Note: the PDK is modified. The flow below ran on ASAP7 with modified .lib files, in which the cells' delays, pin capacitances and power were randomly rescaled. The results are therefore not those of the original ASAP7. The other PDK files (.lef, .gds, wire RC) are unchanged.

## src/rtl/multicycle_control_pkg.sv

```systemverilog
// Shared definitions for the multi-cycle MIPS control path: opcodes, ALUOp
// codes, mux-select codes, the controller state encoding and the control word.
package mips_pkg;

    localparam logic [5:0] OP_RTYPE = 6'b000000;
    localparam logic [5:0] OP_LW    = 6'b100011;
    localparam logic [5:0] OP_SW    = 6'b101011;
    localparam logic [5:0] OP_BEQ   = 6'b000100;
    localparam logic [5:0] OP_J     = 6'b000010;
    localparam logic [5:0] OP_ADDI  = 6'b001000;

    // ALUOp values as consumed by the downstream ALU-control decoder
    localparam logic [1:0] ALUOP_ADD   = 2'b00;
    localparam logic [1:0] ALUOP_SUB   = 2'b01;
    localparam logic [1:0] ALUOP_FUNCT = 2'b10;

    localparam logic [1:0] SRCB_B       = 2'b00;
    localparam logic [1:0] SRCB_FOUR    = 2'b01;
    localparam logic [1:0] SRCB_IMM     = 2'b10;
    localparam logic [1:0] SRCB_IMM_SH2 = 2'b11;

    localparam logic [1:0] PCSRC_ALU    = 2'b00;
    localparam logic [1:0] PCSRC_ALUOUT = 2'b01;
    localparam logic [1:0] PCSRC_JUMP   = 2'b10;

    typedef enum logic [3:0] {
        S_FETCH   = 4'd0,
        S_DECODE  = 4'd1,
        S_MEMADR  = 4'd2,
        S_MEMRD   = 4'd3,
        S_MEMWB   = 4'd4,
        S_MEMWR   = 4'd5,
        S_EXECUTE = 4'd6,
        S_ALUWB   = 4'd7,
        S_BRANCH  = 4'd8,
        S_JUMP    = 4'd9,
        S_ADDIEX  = 4'd10,
        S_ADDIWB  = 4'd11,
        S_ERROR   = 4'd12
    } ctrl_state_t;

    typedef struct packed {
        logic       pcWrite;
        logic       pcWriteCond;
        logic       iorD;
        logic       memRead;
        logic       memWrite;
        logic       irWrite;
        logic       memtoReg;
        logic       regDst;
        logic       regWrite;
        logic       aluSrcA;
        logic [1:0] aluSrcB;
        logic [1:0] aluOp;
        logic [1:0] pcSource;
    } ctrl_word_t;

    // True on the cycle whose closing edge completes an instruction
    function automatic logic isRetireState(input ctrl_state_t state, input logic memReady);
        case (state)
            S_MEMWB, S_ALUWB, S_BRANCH, S_JUMP, S_ADDIWB: isRetireState = 1'b1;
            S_MEMWR:                                      isRetireState = memReady;
            default:                                      isRetireState = 1'b0;
        endcase
    endfunction

endpackage

```

## src/rtl/multicycle_control_if.sv

```systemverilog
// Controller <-> datapath bundle: instruction/status inputs to the controller
// and the full control word plus status outputs back to the datapath.
interface multicycle_control_if #(
    parameter int RETIRE_W = 32
);
    logic [5:0]          opcode;
    logic                zero;
    logic                mem_ready;
    logic                PCWrite;
    logic                PCWriteCond;
    logic                IorD;
    logic                MemRead;
    logic                MemWrite;
    logic                IRWrite;
    logic                MemtoReg;
    logic                RegDst;
    logic                RegWrite;
    logic                ALUSrcA;
    logic [1:0]          ALUSrcB;
    logic [1:0]          ALUOp;
    logic [1:0]          PCSource;
    logic                illegal_op;
    logic [3:0]          state_dbg;
    logic [RETIRE_W-1:0] instr_retired;

    modport master (
        input  opcode, zero, mem_ready,
        output PCWrite, PCWriteCond, IorD, MemRead, MemWrite, IRWrite,
               MemtoReg, RegDst, RegWrite, ALUSrcA, ALUSrcB, ALUOp, PCSource,
               illegal_op, state_dbg, instr_retired
    );

    modport slave (
        output opcode, zero, mem_ready,
        input  PCWrite, PCWriteCond, IorD, MemRead, MemWrite, IRWrite,
               MemtoReg, RegDst, RegWrite, ALUSrcA, ALUSrcB, ALUOp, PCSource,
               illegal_op, state_dbg, instr_retired
    );

endinterface

```

## src/rtl/multicycle_control_output_decode.sv

```systemverilog
// Combinational control-word decode from the controller state; FETCH is the
// only Mealy state (IRWrite/PCWrite follow mem_ready). i_enable low zeroes all.
module ctrl_output_decode
    import mips_pkg::*;
(
    input  ctrl_state_t i_state,
    input  logic        i_mem_ready,
    input  logic        i_enable,
    output ctrl_word_t  o_ctrl
);

    always_comb begin
        o_ctrl = '0;
        if (i_enable) begin
            case (i_state)
                S_FETCH: begin
                    o_ctrl.memRead  = 1'b1;
                    o_ctrl.aluSrcB  = SRCB_FOUR;
                    o_ctrl.aluOp    = ALUOP_ADD;
                    o_ctrl.pcSource = PCSRC_ALU;
                    o_ctrl.irWrite  = i_mem_ready;
                    o_ctrl.pcWrite  = i_mem_ready;
                end
                S_DECODE: begin
                    o_ctrl.aluSrcB = SRCB_IMM_SH2;
                    o_ctrl.aluOp   = ALUOP_ADD;
                end
                S_MEMADR: begin
                    o_ctrl.aluSrcA = 1'b1;
                    o_ctrl.aluSrcB = SRCB_IMM;
                    o_ctrl.aluOp   = ALUOP_ADD;
                end
                S_MEMRD: begin
                    o_ctrl.memRead = 1'b1;
                    o_ctrl.iorD    = 1'b1;
                end
                S_MEMWB: begin
                    o_ctrl.regWrite = 1'b1;
                    o_ctrl.memtoReg = 1'b1;
                end
                S_MEMWR: begin
                    o_ctrl.memWrite = 1'b1;
                    o_ctrl.iorD     = 1'b1;
                end
                S_EXECUTE: begin
                    o_ctrl.aluSrcA = 1'b1;
                    o_ctrl.aluSrcB = SRCB_B;
                    o_ctrl.aluOp   = ALUOP_FUNCT;
                end
                S_ALUWB: begin
                    o_ctrl.regWrite = 1'b1;
                    o_ctrl.regDst   = 1'b1;
                end
                S_BRANCH: begin
                    o_ctrl.aluSrcA     = 1'b1;
                    o_ctrl.aluSrcB     = SRCB_B;
                    o_ctrl.aluOp       = ALUOP_SUB;
                    o_ctrl.pcWriteCond = 1'b1;
                    o_ctrl.pcSource    = PCSRC_ALUOUT;
                end
                S_JUMP: begin
                    o_ctrl.pcWrite  = 1'b1;
                    o_ctrl.pcSource = PCSRC_JUMP;
                end
                S_ADDIEX: begin
                    o_ctrl.aluSrcA = 1'b1;
                    o_ctrl.aluSrcB = SRCB_IMM;
                    o_ctrl.aluOp   = ALUOP_ADD;
                end
                S_ADDIWB: begin
                    o_ctrl.regWrite = 1'b1;
                end
                default: o_ctrl = '0;
            endcase
        end
    end

endmodule

```

## src/rtl/multicycle_control.sv

```systemverilog
// Main control FSM of the multi-cycle MIPS: state register, next-state logic,
// sticky illegal-opcode flag and retired-instruction counter.
module multicycle_control
    import mips_pkg::*;
#(
    parameter int RETIRE_W = 32
) (
    input logic               clk,
    input logic               rst_n,
    multicycle_control_if.master bus
);

    ctrl_state_t         r_state;
    logic                r_illegalOp;
    logic [RETIRE_W-1:0] r_retired;
    ctrl_word_t          w_ctrl;
    logic                w_unused_zero;

    localparam logic [RETIRE_W-1:0] RETIRE_ONE = {{(RETIRE_W-1){1'b0}}, 1'b1};

    // zero is consumed by the datapath's PCWriteCond gating, not by the FSM
    assign w_unused_zero = bus.zero;

    always_ff @(posedge clk or negedge rst_n) begin
        if (!rst_n) begin
            r_state     <= S_FETCH;
            r_illegalOp <= 1'b0;
            r_retired   <= '0;
        end else begin
            if (isRetireState(r_state, bus.mem_ready)) begin
                r_retired <= r_retired + RETIRE_ONE;
            end
            case (r_state)
                S_FETCH:  if (bus.mem_ready) r_state <= S_DECODE;
                S_DECODE: begin
                    case (bus.opcode)
                        OP_LW, OP_SW: r_state <= S_MEMADR;
                        OP_RTYPE:     r_state <= S_EXECUTE;
                        OP_BEQ:       r_state <= S_BRANCH;
                        OP_J:         r_state <= S_JUMP;
                        OP_ADDI:      r_state <= S_ADDIEX;
                        default: begin
                            r_state     <= S_ERROR;
                            r_illegalOp <= 1'b1;
                        end
                    endcase
                end
                S_MEMADR: begin
                    if (bus.opcode == OP_LW) begin
                        r_state <= S_MEMRD;
                    end else if (bus.opcode == OP_SW) begin
                        r_state <= S_MEMWR;
                    end else begin
                        r_state     <= S_ERROR;
                        r_illegalOp <= 1'b1;
                    end
                end
                S_MEMRD:   if (bus.mem_ready) r_state <= S_MEMWB;
                S_MEMWR:   if (bus.mem_ready) r_state <= S_FETCH;
                S_EXECUTE: r_state <= S_ALUWB;
                S_ADDIEX:  r_state <= S_ADDIWB;
                S_MEMWB, S_ALUWB, S_BRANCH, S_JUMP, S_ADDIWB: r_state <= S_FETCH;
                S_ERROR:   r_state <= S_ERROR;
                default: begin
                    r_state     <= S_ERROR;
                    r_illegalOp <= 1'b1;
                end
            endcase
        end
    end

    ctrl_output_decode u_decode (
        .i_state     (r_state),
        .i_mem_ready (bus.mem_ready),
        .i_enable    (rst_n),
        .o_ctrl      (w_ctrl)
    );

    assign bus.PCWrite       = w_ctrl.pcWrite;
    assign bus.PCWriteCond   = w_ctrl.pcWriteCond;
    assign bus.IorD          = w_ctrl.iorD;
    assign bus.MemRead       = w_ctrl.memRead;
    assign bus.MemWrite      = w_ctrl.memWrite;
    assign bus.IRWrite       = w_ctrl.irWrite;
    assign bus.MemtoReg      = w_ctrl.memtoReg;
    assign bus.RegDst        = w_ctrl.regDst;
    assign bus.RegWrite      = w_ctrl.regWrite;
    assign bus.ALUSrcA       = w_ctrl.aluSrcA;
    assign bus.ALUSrcB       = w_ctrl.aluSrcB;
    assign bus.ALUOp         = w_ctrl.aluOp;
    assign bus.PCSource      = w_ctrl.pcSource;
    assign bus.illegal_op    = r_illegalOp;
    assign bus.state_dbg     = r_state;
    assign bus.instr_retired = r_retired;

endmodule

```

## src/flat_wrapper.sv

```systemverilog
// flat-port wrapper written by rule: the top's interface ports become plain ports
module multicycle_control_flat import mips_pkg::*;
#(
    parameter int RETIRE_W = 32
)
  (clk, rst_n, bus_opcode, bus_zero, bus_mem_ready, bus_PCWrite, bus_PCWriteCond, bus_IorD, bus_MemRead, bus_MemWrite, bus_IRWrite, bus_MemtoReg, bus_RegDst, bus_RegWrite, bus_ALUSrcA, bus_ALUSrcB, bus_ALUOp, bus_PCSource, bus_illegal_op, bus_state_dbg, bus_instr_retired);
  multicycle_control_if #(.RETIRE_W(RETIRE_W)) bus_i ();
  input logic clk;
  input logic rst_n;
  input wire logic [$bits(bus_i.opcode)-1:0] bus_opcode;
  input wire logic [$bits(bus_i.zero)-1:0] bus_zero;
  input wire logic [$bits(bus_i.mem_ready)-1:0] bus_mem_ready;
  output wire logic [$bits(bus_i.PCWrite)-1:0] bus_PCWrite;
  output wire logic [$bits(bus_i.PCWriteCond)-1:0] bus_PCWriteCond;
  output wire logic [$bits(bus_i.IorD)-1:0] bus_IorD;
  output wire logic [$bits(bus_i.MemRead)-1:0] bus_MemRead;
  output wire logic [$bits(bus_i.MemWrite)-1:0] bus_MemWrite;
  output wire logic [$bits(bus_i.IRWrite)-1:0] bus_IRWrite;
  output wire logic [$bits(bus_i.MemtoReg)-1:0] bus_MemtoReg;
  output wire logic [$bits(bus_i.RegDst)-1:0] bus_RegDst;
  output wire logic [$bits(bus_i.RegWrite)-1:0] bus_RegWrite;
  output wire logic [$bits(bus_i.ALUSrcA)-1:0] bus_ALUSrcA;
  output wire logic [$bits(bus_i.ALUSrcB)-1:0] bus_ALUSrcB;
  output wire logic [$bits(bus_i.ALUOp)-1:0] bus_ALUOp;
  output wire logic [$bits(bus_i.PCSource)-1:0] bus_PCSource;
  output wire logic [$bits(bus_i.illegal_op)-1:0] bus_illegal_op;
  output wire logic [$bits(bus_i.state_dbg)-1:0] bus_state_dbg;
  output wire logic [$bits(bus_i.instr_retired)-1:0] bus_instr_retired;
  assign bus_i.opcode = bus_opcode;
  assign bus_i.zero = bus_zero;
  assign bus_i.mem_ready = bus_mem_ready;
  assign bus_PCWrite = bus_i.PCWrite;
  assign bus_PCWriteCond = bus_i.PCWriteCond;
  assign bus_IorD = bus_i.IorD;
  assign bus_MemRead = bus_i.MemRead;
  assign bus_MemWrite = bus_i.MemWrite;
  assign bus_IRWrite = bus_i.IRWrite;
  assign bus_MemtoReg = bus_i.MemtoReg;
  assign bus_RegDst = bus_i.RegDst;
  assign bus_RegWrite = bus_i.RegWrite;
  assign bus_ALUSrcA = bus_i.ALUSrcA;
  assign bus_ALUSrcB = bus_i.ALUSrcB;
  assign bus_ALUOp = bus_i.ALUOp;
  assign bus_PCSource = bus_i.PCSource;
  assign bus_illegal_op = bus_i.illegal_op;
  assign bus_state_dbg = bus_i.state_dbg;
  assign bus_instr_retired = bus_i.instr_retired;
  multicycle_control #(.RETIRE_W(RETIRE_W)) u_core (.clk(clk), .rst_n(rst_n), .bus(bus_i));
endmodule
```

## config.mk

```make
export PLATFORM = asap7
export DESIGN_NAME = multicycle_control_flat
export DESIGN_NICKNAME = d
export VERILOG_FILES = /design/src/rtl/multicycle_control_pkg.sv /design/src/rtl/multicycle_control_if.sv /design/src/rtl/multicycle_control_output_decode.sv /design/src/rtl/multicycle_control.sv /design/src/flat_wrapper.sv
export SDC_FILE = /design/constraint.sdc
export NUM_CORES = 1
export LEC_CHECK = 0
export BC_NLDM_LIB_FILES = /design/modified/asap7sc7p5t_AO_RVT_FF_nldm_211120.lib /design/modified/asap7sc7p5t_INVBUF_RVT_FF_nldm_220122.lib /design/modified/asap7sc7p5t_OA_RVT_FF_nldm_211120.lib /design/modified/asap7sc7p5t_SIMPLE_RVT_FF_nldm_211120.lib /design/modified/asap7sc7p5t_SEQ_RVT_FF_nldm_220123.lib
export BUFFER_PORTS_ARGS = -buffer_cell BUFx4_ASAP7_75t_R
export CORE_UTILIZATION = 56
export CORNER = BC
export DETAILED_ROUTE_END_ITERATION = 8
export GPL_TIMING_DRIVEN = 0
export PLACE_DENSITY = 0.8
export RECOVER_POWER = 100
export REMOVE_ABC_BUFFERS = 1
export SYNTH_ARGS = -nofsm -noshare
export SYNTH_HDL_FRONTEND = slang
export SYNTH_HIERARCHICAL = 1
export SYNTH_MINIMUM_KEEP_SIZE = 0
export SYNTH_SLANG_ARGS = --single-unit
```

## constraint.sdc

```tcl
# times in ps, capacitances in fF
create_clock -name clk -period 240 [get_ports clk]
set_input_delay 24 -clock clk [delete_from_list [all_inputs] [get_ports clk]]
set_output_delay 24 -clock clk [all_outputs]
set_load 2 [all_outputs]
```

## asap7_excerpts/config.mk

```make
# Some lines of asap7/config.mk
# The design's config.mk overrides what is set with ?=.
export DONT_USE_CELLS          = *x1p*_ASAP7* *xp*_ASAP7*
export DONT_USE_CELLS          += SDF* ICG*
export IO_PLACER_H             ?= M4
export IO_PLACER_V             ?= M5
export MIN_ROUTING_LAYER       ?= M2
export MIN_CLK_ROUTING_LAYER   ?= M4
export MAX_ROUTING_LAYER       ?= M7
```

## asap7_excerpts/tech.lef

```lef
# Some lines of asap7/lef/asap7_tech_1x_201209.lef
LAYER M2
  TYPE ROUTING ;
  DIRECTION HORIZONTAL ;
  WIDTH 0.018 ;
  PITCH 0.045 0.036 ;
END M2
LAYER M3
  TYPE ROUTING ;
  DIRECTION VERTICAL ;
  PITCH 0.036 ;
  WIDTH 0.018 ;
END M3
LAYER M4
  TYPE ROUTING ;
  DIRECTION HORIZONTAL ;
  PITCH 0.048 ;
  WIDTH 0.024 ;
END M4
LAYER M5
  TYPE ROUTING ;
  DIRECTION VERTICAL ;
  PITCH 0.048 ;
  WIDTH 0.024 ;
END M5
LAYER M6
  TYPE ROUTING ;
  DIRECTION HORIZONTAL ;
  PITCH 0.064 ;
  WIDTH 0.032 ;
END M6
LAYER M7
  TYPE ROUTING ;
  DIRECTION VERTICAL ;
  PITCH 0.064 ;
  WIDTH 0.032 ;
  TYPE ROUTING ;
  DIRECTION VERTICAL ;
END M7
# Some lines of asap7/lef/asap7sc7p5t_28_R_1x_220121a.lef
SITE asap7sc7p5t
  CLASS CORE ;
  SIZE 0.054 BY 0.270 ;
END asap7sc7p5t
```

## asap7_excerpts/setRC.tcl

```tcl
# Some lines of asap7/setRC.tcl
# kohm/um and fF/um, for estimates until the routed wires are extracted.
set_layer_rc -layer M2 -resistance 4.62311E-02 -capacitance 1.84542E-01
set_layer_rc -layer M3 -resistance 3.63251E-02 -capacitance 1.53955E-01
set_layer_rc -layer M4 -resistance 2.03083E-02 -capacitance 1.89434E-01
set_layer_rc -layer M5 -resistance 1.93005E-02 -capacitance 1.71593E-01
set_layer_rc -layer M6 -resistance 1.18619E-02 -capacitance 1.76146E-01
set_layer_rc -layer M7 -resistance 1.25311E-02 -capacitance 1.47030E-01
set_wire_rc -signal -resistance 3.23151E-02 -capacitance 1.73323E-01
set_wire_rc -clock -resistance 5.13971E-02 -capacitance 1.44549E-01
```

## asap7_excerpts/modified/cells.lib

```liberty
/* modified .lib (not the original values) */
/* An excerpt, not the whole library; the values are the modified ones that the flow read. It holds,
   for a selection of cell families, the type with the most total area after synthesis (run 1). It
   also covers part of the worst setup path after layout (run 1). Delay tables are given for some
   arcs of that path, cut to the rows and columns near its slews and loads. Of an arc's conditions,
   only those that set its delay on the path are kept. The other tables are samples, cut to their
   first index points. All files have the units and conditions of the first. Everything else is left
   out. */
/* /design/modified/asap7sc7p5t_AO_RVT_FF_nldm_211120.lib (modified) */
library (asap7sc7p5t_AO_RVT_FF_nldm_211120) {
  delay_model : table_lookup;
  capacitive_load_unit (1,ff);
  leakage_power_unit : "1pW";
  time_unit : "1ps";
  voltage_unit : "1V";
  nom_voltage : 0.77;
  lu_table_template (delay_template_7x7_x1) {
    variable_1 : input_net_transition;
    variable_2 : total_output_net_capacitance;
  }
  cell (AO21x1_ASAP7_75t_R) {
    area : 0.08748;
    leakage_power () {
      value : 86.1159;
    }
    pin (Y) {
      direction : output;
      function : "(A1 * A2) + (B)";
      max_capacitance : 46.08;
      timing () {
        related_pin : "A1";
        timing_sense : positive_unate;
        timing_type : combinational;
        cell_rise (delay_template_7x7_x1) {
          index_1 ("5, 10");
          index_2 ("0.72, 1.44, 2.88");
          values ( \
            "14.7666, 17.4907, 22.37", \
            "15.818, 18.5466, 23.4194" \
          );
        }
      }
    }
    pin (A1) {
      direction : input;
      capacitance : 0.843211;
      rise_capacitance : 0.843211;
      fall_capacitance : 0.831772;
    }
    pin (A2) {
      direction : input;
      capacitance : 0.862475;
      rise_capacitance : 0.862475;
      fall_capacitance : 0.862241;
    }
    pin (B) {
      direction : input;
      capacitance : 0.86287;
      rise_capacitance : 0.852472;
      fall_capacitance : 0.86287;
    }
  }
}
/* /design/modified/asap7sc7p5t_INVBUF_RVT_FF_nldm_220122.lib (modified) */
library (asap7sc7p5t_INVBUF_RVT_FF_nldm_211120) {
  lu_table_template (delay_template_7x7_x1) {
    variable_1 : input_net_transition;
    variable_2 : total_output_net_capacitance;
  }
  cell (BUFx3_ASAP7_75t_R) {
    area : 0.08748;
    pin (Y) {
      direction : output;
      function : "A";
      max_capacitance : 92.16;
      timing () {
        related_pin : "A";
        timing_sense : positive_unate;
        timing_type : combinational;
        cell_fall (delay_template_7x7_x1) {
          index_1 ("10, 20, 40");
          index_2 ("11.52, 23.04");
          values ( \
            "17.6407, 24.6399", \
            "20.0265, 27.0201", \
            "23.8205, 30.8473" \
          );
        }
      }
    }
    pin (A) {
      direction : input;
      capacitance : 0.957048;
      rise_capacitance : 0.956845;
      fall_capacitance : 0.957048;
    }
  }
  cell (BUFx6f_ASAP7_75t_R) {
    area : 0.1458;
    leakage_power () {
      value : 271.367;
    }
    pin (Y) {
      direction : output;
      function : "A";
      max_capacitance : 184.32;
    }
    pin (A) {
      direction : input;
      capacitance : 1.83976;
      rise_capacitance : 1.83976;
      fall_capacitance : 1.83488;
    }
  }
  cell (INVx1_ASAP7_75t_R) {
    area : 0.04374;
    leakage_power () {
      value : 53.1644;
    }
    pin (Y) {
      direction : output;
      function : "!A";
      max_capacitance : 46.08;
      timing () {
        related_pin : "A";
        timing_sense : negative_unate;
        timing_type : combinational;
        cell_rise (delay_template_7x7_x1) {
          index_1 ("5, 10, 20");
          index_2 ("0.72, 1.44");
          values ( \
            "4.32437, 5.96865", \
            "5.55498, 7.36882", \
            "7.29653, 9.70586" \
          );
        }
      }
    }
    pin (A) {
      direction : input;
      capacitance : 0.738413;
      rise_capacitance : 0.738372;
      fall_capacitance : 0.738413;
    }
  }
}
/* /design/modified/asap7sc7p5t_OA_RVT_FF_nldm_211120.lib (modified) */
library (asap7sc7p5t_OA_RVT_FF_nldm_211120) {
  lu_table_template (delay_template_7x7_x1) {
    variable_1 : input_net_transition;
    variable_2 : total_output_net_capacitance;
  }
  cell (OA21x2_ASAP7_75t_R) {
    area : 0.10206;
    leakage_power () {
      value : 120.761;
    }
    pin (Y) {
      direction : output;
      function : "(A1 * B) + (A2 * B)";
      max_capacitance : 92.16;
      timing () {
        related_pin : "B";
        timing_sense : positive_unate;
        timing_type : combinational;
        when : "(A1 * !A2)";
        cell_rise (delay_template_7x7_x1) {
          index_1 ("10, 20, 40");
          index_2 ("1.44, 2.88, 5.76, 11.52");
          values ( \
            "21.252, 24.4131, 29.8431, 39.717", \
            "23.4752, 26.6319, 32.0662, 41.9397", \
            "26.9241, 30.1631, 35.6784, 45.6562" \
          );
        }
      }
    }
    pin (A1) {
      direction : input;
      capacitance : 0.760579;
      rise_capacitance : 0.750448;
      fall_capacitance : 0.760579;
    }
    pin (A2) {
      direction : input;
      capacitance : 0.797643;
      rise_capacitance : 0.797643;
      fall_capacitance : 0.797558;
    }
    pin (B) {
      direction : input;
      capacitance : 0.782675;
      rise_capacitance : 0.782675;
      fall_capacitance : 0.77398;
    }
  }
}
/* /design/modified/asap7sc7p5t_SIMPLE_RVT_FF_nldm_211120.lib (modified) */
library (asap7sc7p5t_SIMPLE_RVT_FF_nldm_250407) {
  lu_table_template (delay_template_7x7) {
    variable_1 : input_net_transition;
    variable_2 : total_output_net_capacitance;
  }
  power_lut_template (power_template_7x7) {
    variable_1 : input_transition_time;
    variable_2 : total_output_net_capacitance;
  }
  cell (AND2x2_ASAP7_75t_R) {
    area : 0.08748;
    cell_leakage_power : 84.0783;
    leakage_power () {
      value : 84.0783;
    }
    pin (Y) {
      direction : output;
      function : "(A * B)";
      max_capacitance : 92.16;
      timing () {
        related_pin : "A";
        timing_sense : positive_unate;
        timing_type : combinational;
        cell_rise (delay_template_7x7) {
          index_1 ("5, 10");
          index_2 ("1.44, 2.88, 5.76");
          values ( \
            "15.0996, 17.6851, 22.1451", \
            "16.1074, 18.6905, 23.1446" \
          );
        }
      }
    }
    pin (A) {
      direction : input;
      capacitance : 0.701253;
      rise_capacitance : 0.701253;
      fall_capacitance : 0.687253;
    }
    pin (B) {
      direction : input;
      capacitance : 0.715494;
      rise_capacitance : 0.714412;
      fall_capacitance : 0.715494;
    }
  }
  cell (NAND2x1_ASAP7_75t_R) {
    area : 0.08748;
    cell_leakage_power : 92.0087;
    leakage_power () {
      value : 92.0087;
    }
    pin (Y) {
      direction : output;
      function : "(!A) + (!B)";
      max_capacitance : 46.08;
      timing () {
        related_pin : "A";
        timing_sense : negative_unate;
        timing_type : combinational;
        cell_rise (delay_template_7x7) {
          index_1 ("10, 20, 40, 80");
          index_2 ("2.88, 5.76, 11.52");
          values ( \
            "15.7866, 23.6908, 39.3514", \
            "19.3269, 27.2455, 42.9486", \
            "25.6261, 34.4947, 50.1981", \
            "34.6668, 46.2638, 64.6675" \
          );
        }
      }
    }
    pin (A) {
      direction : input;
      capacitance : 1.03582;
      rise_capacitance : 1.03582;
      fall_capacitance : 1.0035;
    }
    pin (B) {
      direction : input;
      capacitance : 1.03733;
      rise_capacitance : 1.03578;
      fall_capacitance : 1.03733;
    }
  }
  cell (NOR2x1_ASAP7_75t_R) {
    area : 0.08748;
    cell_leakage_power : 48.1665;
    leakage_power () {
      value : 48.1665;
    }
    pin (Y) {
      direction : output;
      function : "(!A * !B)";
      max_capacitance : 46.08;
      timing () {
        related_pin : "A";
        timing_sense : negative_unate;
        timing_type : combinational;
        cell_rise (delay_template_7x7) {
          index_1 ("5, 10, 20");
          index_2 ("0.72, 1.44, 2.88");
          values ( \
            "9.54156, 12.1981, 17.3939", \
            "11.2554, 13.9967, 19.2186", \
            "13.4634, 16.7318, 22.5341" \
          );
        }
      }
    }
    pin (A) {
      direction : input;
      capacitance : 1.15481;
      rise_capacitance : 1.11592;
      fall_capacitance : 1.15481;
    }
    pin (B) {
      direction : input;
      capacitance : 1.17044;
      rise_capacitance : 1.17044;
      fall_capacitance : 1.16836;
    }
  }
  cell (OR3x1_ASAP7_75t_R) {
    area : 0.08748;
    pin (Y) {
      direction : output;
      function : "(A) + (B) + (C)";
      max_capacitance : 46.08;
      timing () {
        related_pin : "A";
        timing_sense : positive_unate;
        timing_type : combinational;
        cell_fall (delay_template_7x7) {
          index_1 ("20, 40, 80");
          index_2 ("0.72, 1.44");
          values ( \
            "17.4424, 19.459", \
            "20.9612, 23.0463", \
            "26.1932, 28.3204" \
          );
        }
      }
    }
    pin (A) {
      direction : input;
      capacitance : 0.666769;
      rise_capacitance : 0.666769;
      fall_capacitance : 0.665516;
    }
    pin (B) {
      direction : input;
      capacitance : 0.625451;
      rise_capacitance : 0.613489;
      fall_capacitance : 0.625451;
    }
    pin (C) {
      direction : input;
      capacitance : 0.659193;
      rise_capacitance : 0.645826;
      fall_capacitance : 0.659193;
    }
  }
  cell (OR4x1_ASAP7_75t_R) {
    area : 0.10206;
    cell_leakage_power : 68.2901;
    leakage_power () {
      value : 68.2901;
    }
    pin (Y) {
      direction : output;
      function : "(A) + (B) + (C) + (D)";
      max_capacitance : 46.08;
      internal_power () {
        related_pin : "D";
        rise_power (power_template_7x7) {
          index_1 ("5, 10");
          index_2 ("0.72, 1.44, 2.88");
          values ( \
            "0.365377, 0.377274, 0.388136", \
            "0.362212, 0.374305, 0.384304" \
          );
        }
      }
    }
    pin (A) {
      direction : input;
      capacitance : 0.670069;
      rise_capacitance : 0.670069;
      fall_capacitance : 0.668488;
    }
    pin (B) {
      direction : input;
      capacitance : 0.625918;
      rise_capacitance : 0.614187;
      fall_capacitance : 0.625918;
    }
    pin (C) {
      direction : input;
      capacitance : 0.624581;
      rise_capacitance : 0.611659;
      fall_capacitance : 0.624581;
    }
    pin (D) {
      direction : input;
      capacitance : 0.643052;
      rise_capacitance : 0.629003;
      fall_capacitance : 0.643052;
    }
  }
  cell (TIEHIx1_ASAP7_75t_R) {
    area : 0.04374;
    cell_leakage_power : 1.36646;
    leakage_power () {
      value : 1.36646;
    }
    pin (H) {
      direction : output;
      function : "1";
    }
  }
  cell (XNOR2x1_ASAP7_75t_R) {
    area : 0.17496;
    cell_leakage_power : 126.821;
    leakage_power () {
      value : 126.821;
    }
    pin (Y) {
      direction : output;
      function : "(A * B) + (!A * !B)";
      max_capacitance : 46.08;
      internal_power () {
        related_pin : "B";
        rise_power (power_template_7x7) {
          index_1 ("5, 10, 20");
          index_2 ("0.72, 1.44");
          values ( \
            "0.919264, 0.92317", \
            "0.907847, 0.913289", \
            "0.904684, 0.907626" \
          );
        }
      }
    }
    pin (A) {
      direction : input;
      capacitance : 2.21921;
      rise_capacitance : 2.16029;
      fall_capacitance : 2.21921;
    }
    pin (B) {
      direction : input;
      capacitance : 2.243;
      rise_capacitance : 2.22413;
      fall_capacitance : 2.243;
    }
  }
  cell (XNOR2x2_ASAP7_75t_R) {
    area : 0.16038;
    pin (Y) {
      direction : output;
      function : "(A * B) + (!A * !B)";
      max_capacitance : 92.16;
      timing () {
        related_pin : "B";
        timing_sense : non_unate;
        timing_type : combinational;
        cell_rise (delay_template_7x7) {
          index_1 ("10, 20");
          index_2 ("1.44, 2.88");
          values ( \
            "21.9655, 24.2542", \
            "24.6261, 26.9135" \
          );
        }
      }
    }
    pin (A) {
      direction : input;
      capacitance : 1.42856;
      rise_capacitance : 1.4201;
      fall_capacitance : 1.42856;
    }
    pin (B) {
      direction : input;
      capacitance : 1.33893;
      rise_capacitance : 1.33893;
      fall_capacitance : 1.21205;
    }
  }
}
/* /design/modified/asap7sc7p5t_SEQ_RVT_FF_nldm_220123.lib (modified) */
library (asap7sc7p5t_SEQ_RVT_FF_nldm_220123) {
  lu_table_template (delay_template_7x7) {
    variable_1 : input_net_transition;
    variable_2 : total_output_net_capacitance;
  }
  power_lut_template (passive_power_template_7x1) {
    variable_1 : input_transition_time;
  }
  cell (DFFASRHQNx1_ASAP7_75t_R) {
    area : 0.37908;
    leakage_power () {
      value : 219.272;
    }
    pin (QN) {
      direction : output;
      function : "IQN";
      max_capacitance : 46.08;
      timing () {
        related_pin : "CLK";
        timing_sense : non_unate;
        timing_type : rising_edge;
        cell_fall (delay_template_7x7) {
          index_1 ("20, 40");
          index_2 ("0.72, 1.44, 2.88");
          values ( \
            "43.3082, 47.4603, 54.165", \
            "47.7073, 51.8559, 58.5509" \
          );
        }
      }
    }
    pin (CLK) {
      direction : input;
      capacitance : 0.623908;
      rise_capacitance : 0.623908;
      fall_capacitance : 0.623668;
      internal_power () {
        when : "(!D * !RESETN * !SETN * !QN)";
        rise_power (passive_power_template_7x1) {
          index_1 ("5, 10");
          values ( \
            "0.411435, 0.405482" \
          );
        }
      }
    }
    pin (D) {
      direction : input;
      capacitance : 0.773052;
      rise_capacitance : 0.773052;
      fall_capacitance : 0.769434;
    }
    pin (RESETN) {
      direction : input;
      capacitance : 0.995607;
      rise_capacitance : 0.995607;
      fall_capacitance : 0.992376;
    }
    pin (SETN) {
      direction : input;
      capacitance : 1.44393;
      rise_capacitance : 1.44102;
      fall_capacitance : 1.44393;
    }
    ff (IQN,IQNN) {
      clear : "!SETN";
      clocked_on : "CLK";
      next_state : "!D";
      preset : "!RESETN";
    }
  }
}
```

# results with the modified .lib
Yosys cells after proc, flatten, opt, wreduce, memory -nomap -nowiden

Cells that the tools add are included.

Add/sub/neg operators: 1
Equality and inequality tests: 23
Multiplexer cells: 25
Bitwise gates (word level): 1
Reduce and logical (&&, ||, !) cells: 13

Operators by type and width:

| kind                    | count |
|---|---|
| $pmux W4 S5             | 2 |
| $add A32 B1 Y32 const B | 1 |
| $pmux W4 S8             | 1 |
| $eq A4 B4 Y1 const B    | 5 |
| $mux W4                 | 5 |
| $eq A4 B3 Y1 const B    | 4 |
| $mux W16                | 1 |
| $eq A6 B6 Y1 const B    | 2 |
| $mux W1                 | 12 |
| $ne A2 B2 Y1 const B    | 6 |
| $reduce_or A11 Y1       | 1 |
| $eq A4 B2 Y1 const B    | 2 |
| $reduce_or A2 Y1        | 4 |
| $eq A6 B2 Y1 const B    | 1 |
| $eq A6 B3 Y1 const B    | 1 |
| $eq A6 B4 Y1 const B    | 1 |
| $logic_not A6 Y1        | 1 |
| $reduce_or A6 Y1        | 1 |
| $reduce_or A5 Y1        | 1 |
| $eq A4 B1 Y1 const B    | 1 |
| $logic_not A4 Y1        | 1 |
| $pmux W1 S2             | 2 |
| $pmux W2 S2             | 1 |
| $reduce_and A4 Y1       | 1 |
| 5 further kinds         | 5 |

Register bits after elaboration: 37
Output and inout bits: 53

Longest topological paths before layout

Gate-level depths: netlist (run 1).

Depth after elaboration: 4
Gate-level depth with buffers: 7
Depth with buffers taken out: 5

Modules after synthesis

The synthesis (run 1) kept the hierarchy.

By module, submodules not included:

| module             | times used | cells each | area an instance (um^2) | sequential area each (um^2) |
|---|---|---|---|---|
| multicycle_control | 1          | 231        | 33.811                  | 14.026 |
| ctrl_output_decode | 1          | 34         | 3.208                   | 0.000 |

Least setup slack after synthesis (run 1)

No wires, ideal clock.

Path kind: flip-flop to output port
From: reg u_core.r_state[2], in the netlist u_core/bus.state_dbg[2]
To: out bus_ALUOp[0]
Data arrival time: 177.9 ps
Data required time: 216.0 ps
Slack: 38.1 ps
Stages on the path, launching flop included: 7
Path through: DFFASRHQNx1 BUFx3 INVx1 INVx2 AND3x2 AND3x2 BUFx2

Longest elaborated chain between the ends: 4
Elaborated cells on any way between the ends: 9
Those cells by class: 5 x eq/ne; 2 x mux; 2 x reduce/logical

Ends and longest elaborated chain:

| what                                         | line                                   | text |
|---|---|---|
| from (decl)                                  | multicycle_control.sv:13               | `ctrl_state_t r_state;` |
| from (signal assigned)                       | multicycle_control.sv:26               | `r_state <= S_FETCH;` |
| from (signal assigned)                       | multicycle_control.sv:34               | `S_FETCH: if (bus.mem_ready) r_state <= S_DECODE;` |
| from (signal assigned)                       | multicycle_control.sv:37               | `OP_LW, OP_SW: r_state <= S_MEMADR;` |
| $eq A4 B4 Y1 or $eq A4 B2 Y1 (tied branches) | multicycle_control_output_decode.sv:15 | `case (i_state)` |
| $reduce_or A2 Y1 (no source line)            | -                                      |  |
| $pmux W4 S5 (*)                              | multicycle_control_output_decode.sv:15 |  |
| $mux W16 (*)                                 | multicycle_control_output_decode.sv:14 | `if (i_enable) begin` |
| to (decl)                                    | flat_wrapper.sv:24                     | `output wire logic [$bits(bus_i.ALUOp)-1:0] bus_ALUOp;` |

Mark *: on every way between the ends. The rest lies on a longest branch, timed or not.

Worst setup path in the final report (run 1)

From: reg u_core.r_state[2], in the netlist u_core/bus.state_dbg[2]
To: reg u_core.r_retired[26], in the netlist u_core/bus.instr_retired[26]

Longest elaborated chain between the ends: 3
Elaborated cells on any way between the ends: 8
Those cells by class: 6 x eq/ne; 1 x mux; 1 x reduce/logical

Ends and longest elaborated chain:

| what                                         | line                         | text |
|---|---|---|
| $eq A4 B3 Y1 or $eq A4 B4 Y1 (tied branches) | multicycle_control_pkg.sv:60 | `case (state)` |
| $reduce_or A5 Y1                             | multicycle_control_pkg.sv:60 |  |
| $pmux W1 S2 (*)                              | multicycle_control_pkg.sv:60 |  |
| to (signal assigned)                         | multicycle_control.sv:31     | `r_retired <= r_retired + RETIRE_ONE;` |
| to (decl)                                    | multicycle_control.sv:15     | `logic [RETIRE_W-1:0] r_retired;` |

Marked as above.
A chain may end at the register's enable or synchronous reset.

Use of the excerpt's cells after synthesis (run 1)

Instances and area:

| cell type        | count | total area (um^2) |
|---|---|---|
| DFFASRHQNx1      | 37    | 14.026 |
| XNOR2x1          | 15    | 2.624 |
| OR4x1            | 25    | 2.552 |
| XNOR2x2          | 15    | 2.406 |
| INVx1            | 41    | 1.793 |
| AO21x1           | 13    | 1.137 |
| OR3x1            | 13    | 1.137 |
| AND2x2           | 12    | 1.050 |
| NOR2x1           | 7     | 0.612 |
| BUFx6f           | 3     | 0.437 |
| NAND2x1          | 5     | 0.437 |
| OA21x2           | 4     | 0.408 |
| BUFx3            | 4     | 0.350 |
| TIEHIx1          | 1     | 0.044 |
| other types (26) | 70    | 8.004 |
| total            | 265   | 37.019 |

Worst setup path after layout (run 1), arc by arc

With extracted wires. A load is pins plus wire; the timer also models wire resistance, so a delay can differ from the table's value at that load.

Path kind: flip-flop to flip-flop
Clock arrival at the launching flip-flop: 32.0 ps

Arc by arc:

| cell type   | timing arc | transitions  | wire delay to the input (ps) | slew at the input (ps) | fanout | load (fF) | cell delay (ps) | arrival at the output (ps) |
|---|---|---|---|---|---|---|---|---|
| DFFASRHQNx1 | CLK to QN  | rise to fall | 0.0                          | 24.2                   | 2      | 2.68      | 53.9            | 85.9 |
| BUFx3       | A to Y     | fall to fall | 0.3                          | 27.9                   | 12     | 13.10     | 21.6            | 107.8 |
| NAND2x1     | A to Y     | fall to rise | 2.3                          | 21.9                   | 3      | 3.06      | 20.3            | 130.4 |
| OA21x2      | B to Y     | rise to rise | 0.2                          | 26.3                   | 3      | 5.07      | 31.7            | 162.3 |
| NAND2x1     | B to Y     | rise to fall | 0.5                          | 25.1                   | 13     | 13.16     | 36.8            | 199.6 |
| OR3x1       | A to Y     | fall to fall | 1.7                          | 67.9                   | 1      | 1.43      | 26.6            | 227.9 |
| XNOR2x2     | B to Y     | fall to rise | 0.2                          | 10.6                   | 1      | 0.89      | 21.2            | 249.3 |

Data arrival time: 249.4 ps
Data required time: 261.5 ps
Slack: 12.1 ps

# results with the modified .lib
==> results.md, run 1 <==
* Status: finished clean
* Crit start category: register
* Die X at 10.1 um
* M2 Wirelength at 251 um
* Worst reg2reg startpoint: u_core/bus.state_dbg[2]
* Relative slew slack at 0.560
* Global placer's final weighted congestion at 0.549
* Main synth FF type: DFFASRHQNx1
* Total power at 0.00115 W
* FF-to-FF path depth at 6
* Post-DP HPWL at 517 um
* M3 wire length at 350 um
* Worst-margin pin slew at 141 ps
* Post-Synthesis Cells at 265
* Die Ht at 10.1 um
* Gates resized, CTS repair at 0
* Critical Path Start: u_core/bus.state_dbg[2]
* Final hold slack at 13.3 ps
* Fraction of layout cells with a size suffix above 1 at 0.371
* CTS Root Cell: BUFx2
* Initial Utilization at 0.584
* Final period util at 0.950
* R2r endpoint: u_core/bus.instr_retired[26]
* First-pass GRT wire length at 1190 um
* Leak at 30.2 nW
* # DRC at 0
* Unique masters post-synth at 40
* M4 wire length at 96 um
* Final WS setup at 12.1 ps
* Worst vdd ir at 6.64 mV
* Worst hold path type: primary input to asynchronous set/reset pin
* GRT Total Usage at 0.0893
* IO Pins at 63
* ANT nets after route at 0
* Clock-pin slew on the worst setup and hold paths at 25 ps
* Register bit count reported by yosys at 37
* R2R Setup Slk at 12 ps
* Antenna cells at 0
* Register area share after synthesis at 0.379
* H-tree depth at 2
* I/O Buffers at 61
* Pre-antenna DRT Iters at 4
* Max Clk Rate at 4390 MHz
* RSZ-0062 raised after global routing: no
* Final setup viols at 0
* Clock tree buffer depth at 2
* CP Capture Type: register
* Fill cells at 344
* CTS buffer count at 5
* Pin count of the biggest net entering global routing at 48
* Worst Setup EP: u_core/bus.instr_retired[26]
* Data required, critical path at 261 ps
* Wire per inst at 1.70 um
* Core Rows at 29
* Crit-path max FO at 13
* DR vias at 2815
* Final min period at 228 ps
* Utilization after layout at 0.744
* Crit path DAT at 249 ps
* CTS tree: done
* Vias per cell at 6.62
* Die area at 103 um2
* Vias in the first global route at 2643
* Power Density at 24400 nW/um2
* 1st-iter DRT viols at 96
* Clk Latency, worst-skew pair at 34 ps
* Warnings, synthesis at 34
* Max-capacitance violation count at 0
* Clock sink count at 37
* GRT overflow at 0
* Final slew viol count at 0
* Synthesized cell area at 37.0 um2
* Area growth, synth to finish at 27.5%
* Setup Slack @ Placement at -14.1 ps
* Setup CP Type: register to register
* Core ar. at 63.4 um2
* Clock Skews at 4.25 ps
* Syn avg cell area at 0.140 um2
* Async set-reset flop share out of synthesis at 1.00
* Drt total wl at 723 um
* Final net count at 376
* Final Hold Fails at 0
## synthesized netlist by cell type (5+ instances only)
library cell  instances  share of area
INVx1                41          0.048
OR3x1                13          0.031
DFFASRHQNx1          37           0.38
XNOR2x2              15          0.065
AO21x1               13          0.031
AND3x1                9          0.021
AND2x2               12          0.028
OR4x1                25          0.069
NOR2x1                7          0.017
OR5x1                12          0.038
NAND2x1               5          0.012
XNOR2x1              15          0.071
OR2x2                10          0.024
## logic make-up (layout without fill, tap and decap cells)
group / Yosys count / in the layout / share of synthesized area
buffers and inverters: 56 / 121 / 0.0863
other: 1 / 37 / 0.00118
xor gates and xnor gates: 33 / 33 / 0.149
DFF: 37 / 37 / 0.379
and+or+nand+nor: 110 / 111 / 0.302
AOI/OAI and AO/OA: 28 / 28 / 0.0823
## timing repair
action                                  in CTS  in global routing
pin swaps                                    0                  1
hold buffers                                 1                  0
endpoints found under the setup margin      44                  2
gates cloned                                 0                  1
setup buffers                                6                  0
endpoints found under the hold margin       28                  0
## area by class of cell
| type | instances | area [um2] | area share |
|---|---|---|---|
| flip-flops and latches | 37 | 14.0 | 0.297 |
| tie cells | 37 | 1.62 | 0.0343 |
| multi-input cells | 172 | 19.7 | 0.418 |
| clock buffers | 8 | 1.21 | 0.0256 |
| well taps | 58 | 1.69 | 0.0358 |
| inverters | 45 | 2.07 | 0.0439 |
| repair buffers | 68 | 6.85 | 0.145 |
## placed cells by master, fill, tap and decap left out, types with 3 or more instances in the layout
| cell type | n |
|---|---|
| OR5x1 | 12 |
| AND2x2 | 12 |
| OR4x1 | 25 |
| XNOR2x2 | 15 |
| AND4x2 | 3 |
| OR2x2 | 10 |
| TIEHIx1 | 37 |
| NOR2x1 | 7 |
| INVx1 | 41 |
| BUFx4 | 60 |
| BUFx2 | 7 |
| XNOR2x1 | 15 |
| OA21x2 | 4 |
| OAI21x1 | 3 |
| AO21x1 | 13 |
| DFFASRHQNx1 | 37 |
| AND3x2 | 3 |
| BUFx3 | 5 |
| NAND2x1 | 6 |
| AND4x1 | 4 |
| OR3x1 | 13 |
| AND3x1 | 10 |
## power by group
part	switching (W)	total, W	internal (W)
logic	0.000332	0.000607	0.000275
clock network	0.000100	0.000227	0.000126
registers	0.0000420	0.000320	0.000278
## stage by stage
stage                     area (um2)  setup TNS [ps]  instances
final                           47.2               0        425
after global routing            47.2               0        425
after CTS                       47.3               0        424
after detailed placement        45.4            -140        409
after global placement          45.4           -90.0        409
after floorplan                 37.5               0        290
## registers in the layout (all words and copies together) (netlist names)
register / count
u_core/bus.instr_retired: 32
u_core/bus.state_dbg: 4
u_core/bus.illegal_op: 1
## worst min-delay path by stage
stage                                              to  slack [ps]  cells past startpoint
after floorplan                 u_core/bus.illegal_op           6                      0
after global placement    u_core/bus.instr_retired[5]          33                      1
after detailed placement  u_core/bus.instr_retired[5]          34                      1
after CTS                 u_core/bus.instr_retired[7]           3                      2
after global routing      u_core/bus.instr_retired[5]          17                      2
final                     u_core/bus.instr_retired[5]          13                      2
## worst max-delay path: stages (launching register included)
cell,delay [ps]
DFFASRHQNx1,54
BUFx3,22
NAND2x1,20
OA21x2,32
NAND2x1,37
OR3x1,27
XNOR2x2,21
## metal layers
metal / track usage / up-vias / share of wire
M1: - / 1046 / -
M2: 0.201 / 1523 / 0.35
M3: 0.165 / 218 / 0.48
M4: 0.0454 / 28 / 0.13
M5: 0.0304 / 0 / 0.035
M6: 0 / 0 / 0
M7: 0 / - / 0
Note: power is estimated with default switching activity, not from simulation.
==> run 2, diff against run 1 <==
==> constraint.sdc (replaced) <==
# times in ps, capacitances in fF
create_clock -name clk -period 240 [get_ports clk]
set_input_delay 12 -clock clk [delete_from_list [all_inputs] [get_ports clk]]
set_output_delay 12 -clock clk [all_outputs]
set_load 2 [all_outputs]
# results with the modified .lib
==> results.md, run 2 (synthesis gave the netlist of run 1 again) <==
* Die area at 103 um2 (unchanged)
* R2r endpoint: u_core/bus.instr_retired[11] (was u_core/bus.instr_retired[26])
* CTS buffer count at 5 (unchanged)
* CP Capture Type: register (unchanged)
* R2R Setup Slk at 10 ps (was 12 ps)
* Drt total wl at 718 um (was 723 um)
* Worst path cell trace: BUFx2 -> BUFx6f -> OR2x2 -> OA31x2 -> NAND2x2 -> NOR2x1 -> XNOR2x2 (was BUFx3 -> NAND2x1 -> OA21x2 -> NAND2x1 -> OR3x1 -> XNOR2x2)
* ANT nets after route at 0 (unchanged)
* Post-DP HPWL at 517 um (unchanged)
* Post-Layout Inst Area at 47.5 um2 (was 47.2 um2)
* Final WS setup at 10.2 ps (was 12.1 ps)
* Final Hold Fails at 0 (unchanged)
* Switching share of total power at 0.406 (was 0.411)
* Multi-input logic area at 19.6 um2 (was 19.7 um2)
* IO Pins at 63 (unchanged)
* Crit path max-delay family: simple AND/OR/NAND/NOR gates (unchanged)
* Worst vdd ir at 7.47 mV (was 6.64 mV)
* # DRC at 0 (unchanged)
* Worst Path Buf+Inv at 2 (was 1)
* Leak at 30.4 nW (was 30.2 nW)
* Crit start category: register (unchanged)
* Crit-path max FO at 26 (was 13)
* Clock sink count at 37 (unchanged)
* Antenna cells at 0 (unchanged)
* Final hold slack at 8.48 ps (was 13.3 ps)
* Total power at 0.00116 W (was 0.00115 W)
* GRT Total Usage at 0.0905 (was 0.0893)
* Seq pwr share at 0.272 (was 0.277)
* Worst-margin pin slew at 112 ps (was 141 ps)
* Critical Path Start: u_core/bus.state_dbg[2] (unchanged)
* Max FFs per register at 32 (unchanged)
* Gates resized, CTS repair at 0 (unchanged)
* I/O Buffers at 61 (unchanged)
* Clock tree buffer depth at 2 (unchanged)
* Pin count of the biggest net entering global routing at 38 (was 48)
* Clk Latency, worst-skew pair at 34 ps (about the same)
* Area growth, synth to finish at 28.3% (was 27.5%)
* Vias in the first global route at 2677 (was 2643)
* Crit path DAT at 250 ps (was 249 ps)
* Clock-pin slew on the worst setup and hold paths at 24 ps (was 25 ps)
* Final net count at 380 (was 376)
* Clock power share at 0.195 (was 0.197)
* Power Density at 24500 nW/um2 (was 24400 nW/um2)
* Fill cells at 347 (was 344)
* P_int at 0.000691 W (was 0.000679 W)
* Leading cell type in the layout, fill and taps excluded: BUFx4 (unchanged)
* Initial Utilization at 0.584 (unchanged)
* Cell Area, Placed at 45.4 um2 (unchanged)
* Pre-antenna DRT Iters at 3 (was 4)
* H-tree depth at 2 (unchanged)
* Final setup viols at 0 (unchanged)
* Die X at 10.1 um (unchanged)
* Psw at 0.000473 W (was 0.000474 W)
* Worst hold path type: primary input to register (was primary input to asynchronous set/reset pin)
* Final min period at 230 ps (was 228 ps)
* CTS Root Cell: BUFx2 (unchanged)
* Register area at 14.0 um2 (unchanged)
* Setup CP Type: register to register (unchanged)
* Relative slew slack at 0.649 (was 0.560)
* Core Rows at 29 (unchanged)
* First-pass GRT wire length at 1200 um (was 1190 um)
* Final period util at 0.958 (was 0.950)
* Worst reg2reg startpoint: u_core/bus.state_dbg[2] (unchanged)
* Clock Skews at 3.71 ps (was 4.25 ps)
* DR vias at 2821 (was 2815)
* Final slew viol count at 0 (unchanged)
* Core ar. at 63.4 um2 (unchanged)
* CP max-delay cell: DFFASRHQNx1 (unchanged)
* Max-capacitance violation count at 0 (unchanged)
* Die Ht at 10.1 um (unchanged)
* Max Clk Rate at 4350 MHz (was 4390 MHz)
* Setup Slack @ Placement at -14.1 ps (unchanged)
* Setup TNS at 0 ps (unchanged)
* RSZ-0062 raised after global routing: no (unchanged)
* FF-to-FF path depth at 7 (was 6)
* Global placer's final weighted congestion at 0.549 (unchanged)
* GRT overflow at 0 (unchanged)
* Wire per inst at 1.67 um (was 1.70 um)
* Data required, critical path at 260 ps (was 261 ps)
* CTS tree: done (unchanged)
* Worst Setup EP: u_core/bus.instr_retired[11] (was u_core/bus.instr_retired[26])
* Vias per cell at 6.58 (was 6.62)
* Comb power frac at 0.532 (was 0.526)
* 1st-iter DRT viols at 70 (was 96)
* Crit-path max cell delay at 45 ps (was 54 ps)
* Status: finished clean (unchanged)
* Most frequent cells in the layout: 60 x BUFx4, 42 x INVx1, 37 x DFFASRHQNx1, 37 x TIEHIx1, 25 x OR4x1 (was 60 x BUFx4, 41 x INVx1, 37 x DFFASRHQNx1, 37 x TIEHIx1, 25 x OR4x1)
* Critical path depth at 7 (was 6)
* Fraction of layout cells with a size suffix above 1 at 0.375 (was 0.371)
## run 2: per-stage QoR
stage	utilization	std cells
after global placement	0.716	409
final	0.749	429
after floorplan	-	290
after CTS	0.753	429
after detailed placement	0.716	409
after global routing	0.749	429
## run 2: timing repair
item                                    4_1_cts  5_1_grt
endpoints found under the setup margin       42        0
endpoints found under the hold margin        37        0
setup buffers                                10        0
hold buffers                                  2        0
## run 2: cell type report
cell class | count | share of cell area
repair buffers | 73 | 0.153
tie cells | 37 | 0.0341
inverters | 45 | 0.0433
well taps | 58 | 0.0356
flip-flops and latches | 37 | 0.295
clock buffers | 8 | 0.0255
multi-input cells | 171 | 0.413
## run 2: metal layers
layer  wire, um  up-vias  share of wire  track usage
M5           25        0          0.035       0.0304
M7            0        -              0            0
M2          250     1526           0.35        0.201
M1            -     1055              -            -
M4           94       28           0.13       0.0446
M3          348      212           0.48        0.170
M6            0        0              0            0
## run 2: worst min-delay path by stage
stage	end	startpoint	slack, ps	cells after the start
6_report	u_core/bus.state_dbg[1]	bus_opcode[2]	8	4
5_1_grt	u_core/bus.state_dbg[1]	bus_opcode[2]	7	4
4_1_cts	u_core/bus.state_dbg[1]	bus_opcode[2]	8	4
3_5_place_dp	u_core/bus.instr_retired[5]	rst_n	22	1
3_3_place_gp	u_core/bus.instr_retired[5]	rst_n	21	1
2_1_floorplan	u_core/bus.illegal_op	rst_n	-6	0
## run 2: power by group through the flow
stage | clock network, W | registers, W | logic [W]
detailed placement | 0 | 0.000354 | 0.000559
finish | 0.000227 | 0.000317 | 0.000620
floorplan | 0 | 0.000346 | 0.000424
global placement | 0 | 0.000353 | 0.000555
CTS | 0.000229 | 0.000317 | 0.000629
global route | 0.000235 | 0.000320 | 0.000643
## run 2: worst reg2reg max path, delay by kind of cell (launching register included)
| kind | cells | stage delay, ps |
|---|---|---|
| compound gates | 1 | 29 |
| simple gates | 3 | 89 |
| buf+inv | 2 | 29 |
| xor+xnor | 1 | 26 |
| flops | 1 | 45 |
==> run 3, diff against run 2 <==
- clock period: 240 -> 226 ps (I/O delays scaled with it)
# results with the modified .lib
==> results.md, run 3 (synthesis gave the netlist of run 1 again) <==
* Die area at 103 um2 (unchanged)
* Core Rows at 29 (unchanged)
* Setup CP Type: register to register (unchanged)
* Most frequent cells in the layout: 60 x BUFx4, 40 x INVx1, 37 x DFFASRHQNx1, 37 x TIEHIx1, 25 x OR4x1 (was 60 x BUFx4, 42 x INVx1, 37 x DFFASRHQNx1, 37 x TIEHIx1, 25 x OR4x1)
* Final WS setup at 3.70 ps (was 10.2 ps)
* Wire per inst at 1.71 um (was 1.67 um)
* Global placer's final weighted congestion at 0.549 (unchanged)
* Status: finished clean (unchanged)
* GRT Total Usage at 0.0899 (was 0.0905)
* M4 wire length at 100 um (was 94 um)
* Power Density at 26300 nW/um2 (was 24500 nW/um2)
* 1st-iter DRT viols at 80 (was 70)
* Clock-pin slew on the worst setup and hold paths at 25 ps (was 24 ps)
* CP Capture Type: register (unchanged)
* Relative slew slack at 0.633 (was 0.649)
* # DRC at 0 (unchanged)
* Pin count of the biggest net entering global routing at 38 (unchanged)
* I/O Buffers at 61 (unchanged)
* Leak at 30.7 nW (was 30.4 nW)
* Final min period at 222 ps (was 230 ps)
* Pre-antenna DRT Iters at 4 (was 3)
* Setup TNS at 0 ps (unchanged)
* Utilization after layout at 0.754 (was 0.749)
* Die X at 10.1 um (unchanged)
* Worst-margin pin slew at 118 ps (was 112 ps)
* Core ar. at 63.4 um2 (unchanged)
* Final Hold Fails at 0 (unchanged)
* Final net count at 382 (was 380)
* Register area at 14.0 um2 (unchanged)
* Final setup viols at 0 (unchanged)
* Crit start category: register (unchanged)
* Die Ht at 10.1 um (unchanged)
* Fraction of layout cells with a size suffix above 1 at 0.386 (was 0.375)
* Clk Latency, worst-skew pair at 34 ps (about the same)
* Vias per cell at 6.53 (was 6.58)
* Area growth, synth to finish at 29.1% (was 28.3%)
* DR vias at 2815 (was 2821)
* Crit-path max FO at 9 (was 26)
* Max Clk Rate at 4500 MHz (was 4350 MHz)
* M2 Wirelength at 252 um (was 250 um)
* Final period util at 0.984 (was 0.958)
* Data required, critical path at 246 ps (was 260 ps)
* First-pass GRT wire length at 1190 um (was 1200 um)
* IO Pins at 63 (unchanged)
* Clock sink count at 37 (unchanged)
* M3 wire length at 356 um (was 348 um)
* Antenna cells at 0 (unchanged)
* H-tree depth at 2 (unchanged)
* Multi-input logic area at 19.8 um2 (was 19.6 um2)
* Leading cell type in the layout, fill and taps excluded: BUFx4 (unchanged)
* Post-DP HPWL at 517 um (unchanged)
* Setup Slack @ Placement at -28.1 ps (was -14.1 ps)
* Crit path DAT at 242 ps (was 250 ps)
* Drt total wl at 735 um (was 718 um)
* Initial Utilization at 0.584 (unchanged)
* ANT nets after route at 0 (unchanged)
* CTS tree: done (unchanged)
* Max FFs per register at 32 (unchanged)
* CTS Root Cell: BUFx2 (unchanged)
* GRT overflow at 0 (unchanged)
* Clock tree buffer depth at 2 (unchanged)
* Vias in the first global route at 2653 (was 2677)
* CTS buffer count at 5 (unchanged)
* Max-capacitance violation count at 0 (unchanged)
* Worst hold path type: primary input to register (unchanged)
* RSZ-0062 raised after global routing: no (unchanged)
* Worst vdd ir at 7.33 mV (was 7.47 mV)
* Clock Skews at 3.76 ps (was 3.71 ps)
* Final slew viol count at 0 (unchanged)
* Fill cells at 343 (was 347)
run 3: cell types whose count changed in the layout (fill, tap and decap cells not counted), sizes merged:
cell   before  now
BUF        81   82
NAND2       6    7
run 3: cell type report:
type,count,share of cell area
clock buffers,8,0.0253
inverters,45,0.0436
multi-input cells,172,0.414
flip-flops and latches,37,0.293
well taps,58,0.0354
tie cells,37,0.0339
repair buffers,74,0.155
run 3: report_power, final:
group	internal [W]	switching (W)
sequential	0.000295	0.0000396
combinational	0.000314	0.000369
clock	0.000134	0.000107
total	0.000743	0.000516
run 3: path summary, 6_finish.rpt:
kind | from | endpoint | slack [ps] | depth (start not counted)
setup / recovery | u_core/bus.instr_retired[0] | u_core/bus.instr_retired[24] | 4 | 5
hold / removal | bus_opcode[2] | u_core/bus.state_dbg[1] | 7 | 4
setup reg to reg | u_core/bus.instr_retired[0] | u_core/bus.instr_retired[24] | 4 | 5
max in group asynchronous | rst_n | u_core/bus.state_dbg[1] | 177 | 3
hold reg to reg | u_core/bus.instr_retired[31] | u_core/bus.instr_retired[31] | 45 | 2
min in group asynchronous | rst_n | u_core/bus.instr_retired[6] | 15 | 3
run 3: critical path: stages, from the launching register on:
cell	delay, ps
DFFASRHQNx1	65
OR5x1	45
NOR2x2	17
AND3x4	29
AND5x2	33
XNOR2x1	17
run 3: routing by layer:
metal / global-route usage / part of all wire
M7: 0 / 0
M6: 0 / 0
M5: 0.0304 / 0.034
M4: 0.0446 / 0.14
M3: 0.169 / 0.48
M2: 0.199 / 0.34
run 3: stage by stage:
step | instance area (um2) | hold slack (ps) | total power [W] | instances
after floorplan | 37.5 | -6.62 | 0.000817 | 290
after global placement | 45.4 | 20.2 | 0.000965 | 409
after detailed placement | 45.4 | 21.1 | 0.000970 | 409
after CTS | 47.6 | 7.17 | 0.00124 | 427
after global routing | 47.8 | 6.17 | 0.00130 | 431
final | 47.8 | 7.24 | 0.00126 | 431
run 3: what timing repair did:
action / 4_1_cts / 5_1_grt
pin swaps: 0 / 1
hold endpoints to repair: 37 / 0
resized for setup: 1 / 1
hold buffers: 2 / 0
setup endpoints to repair: 47 / 5
setup buffers: 8 / 3
cloned: 0 / 1
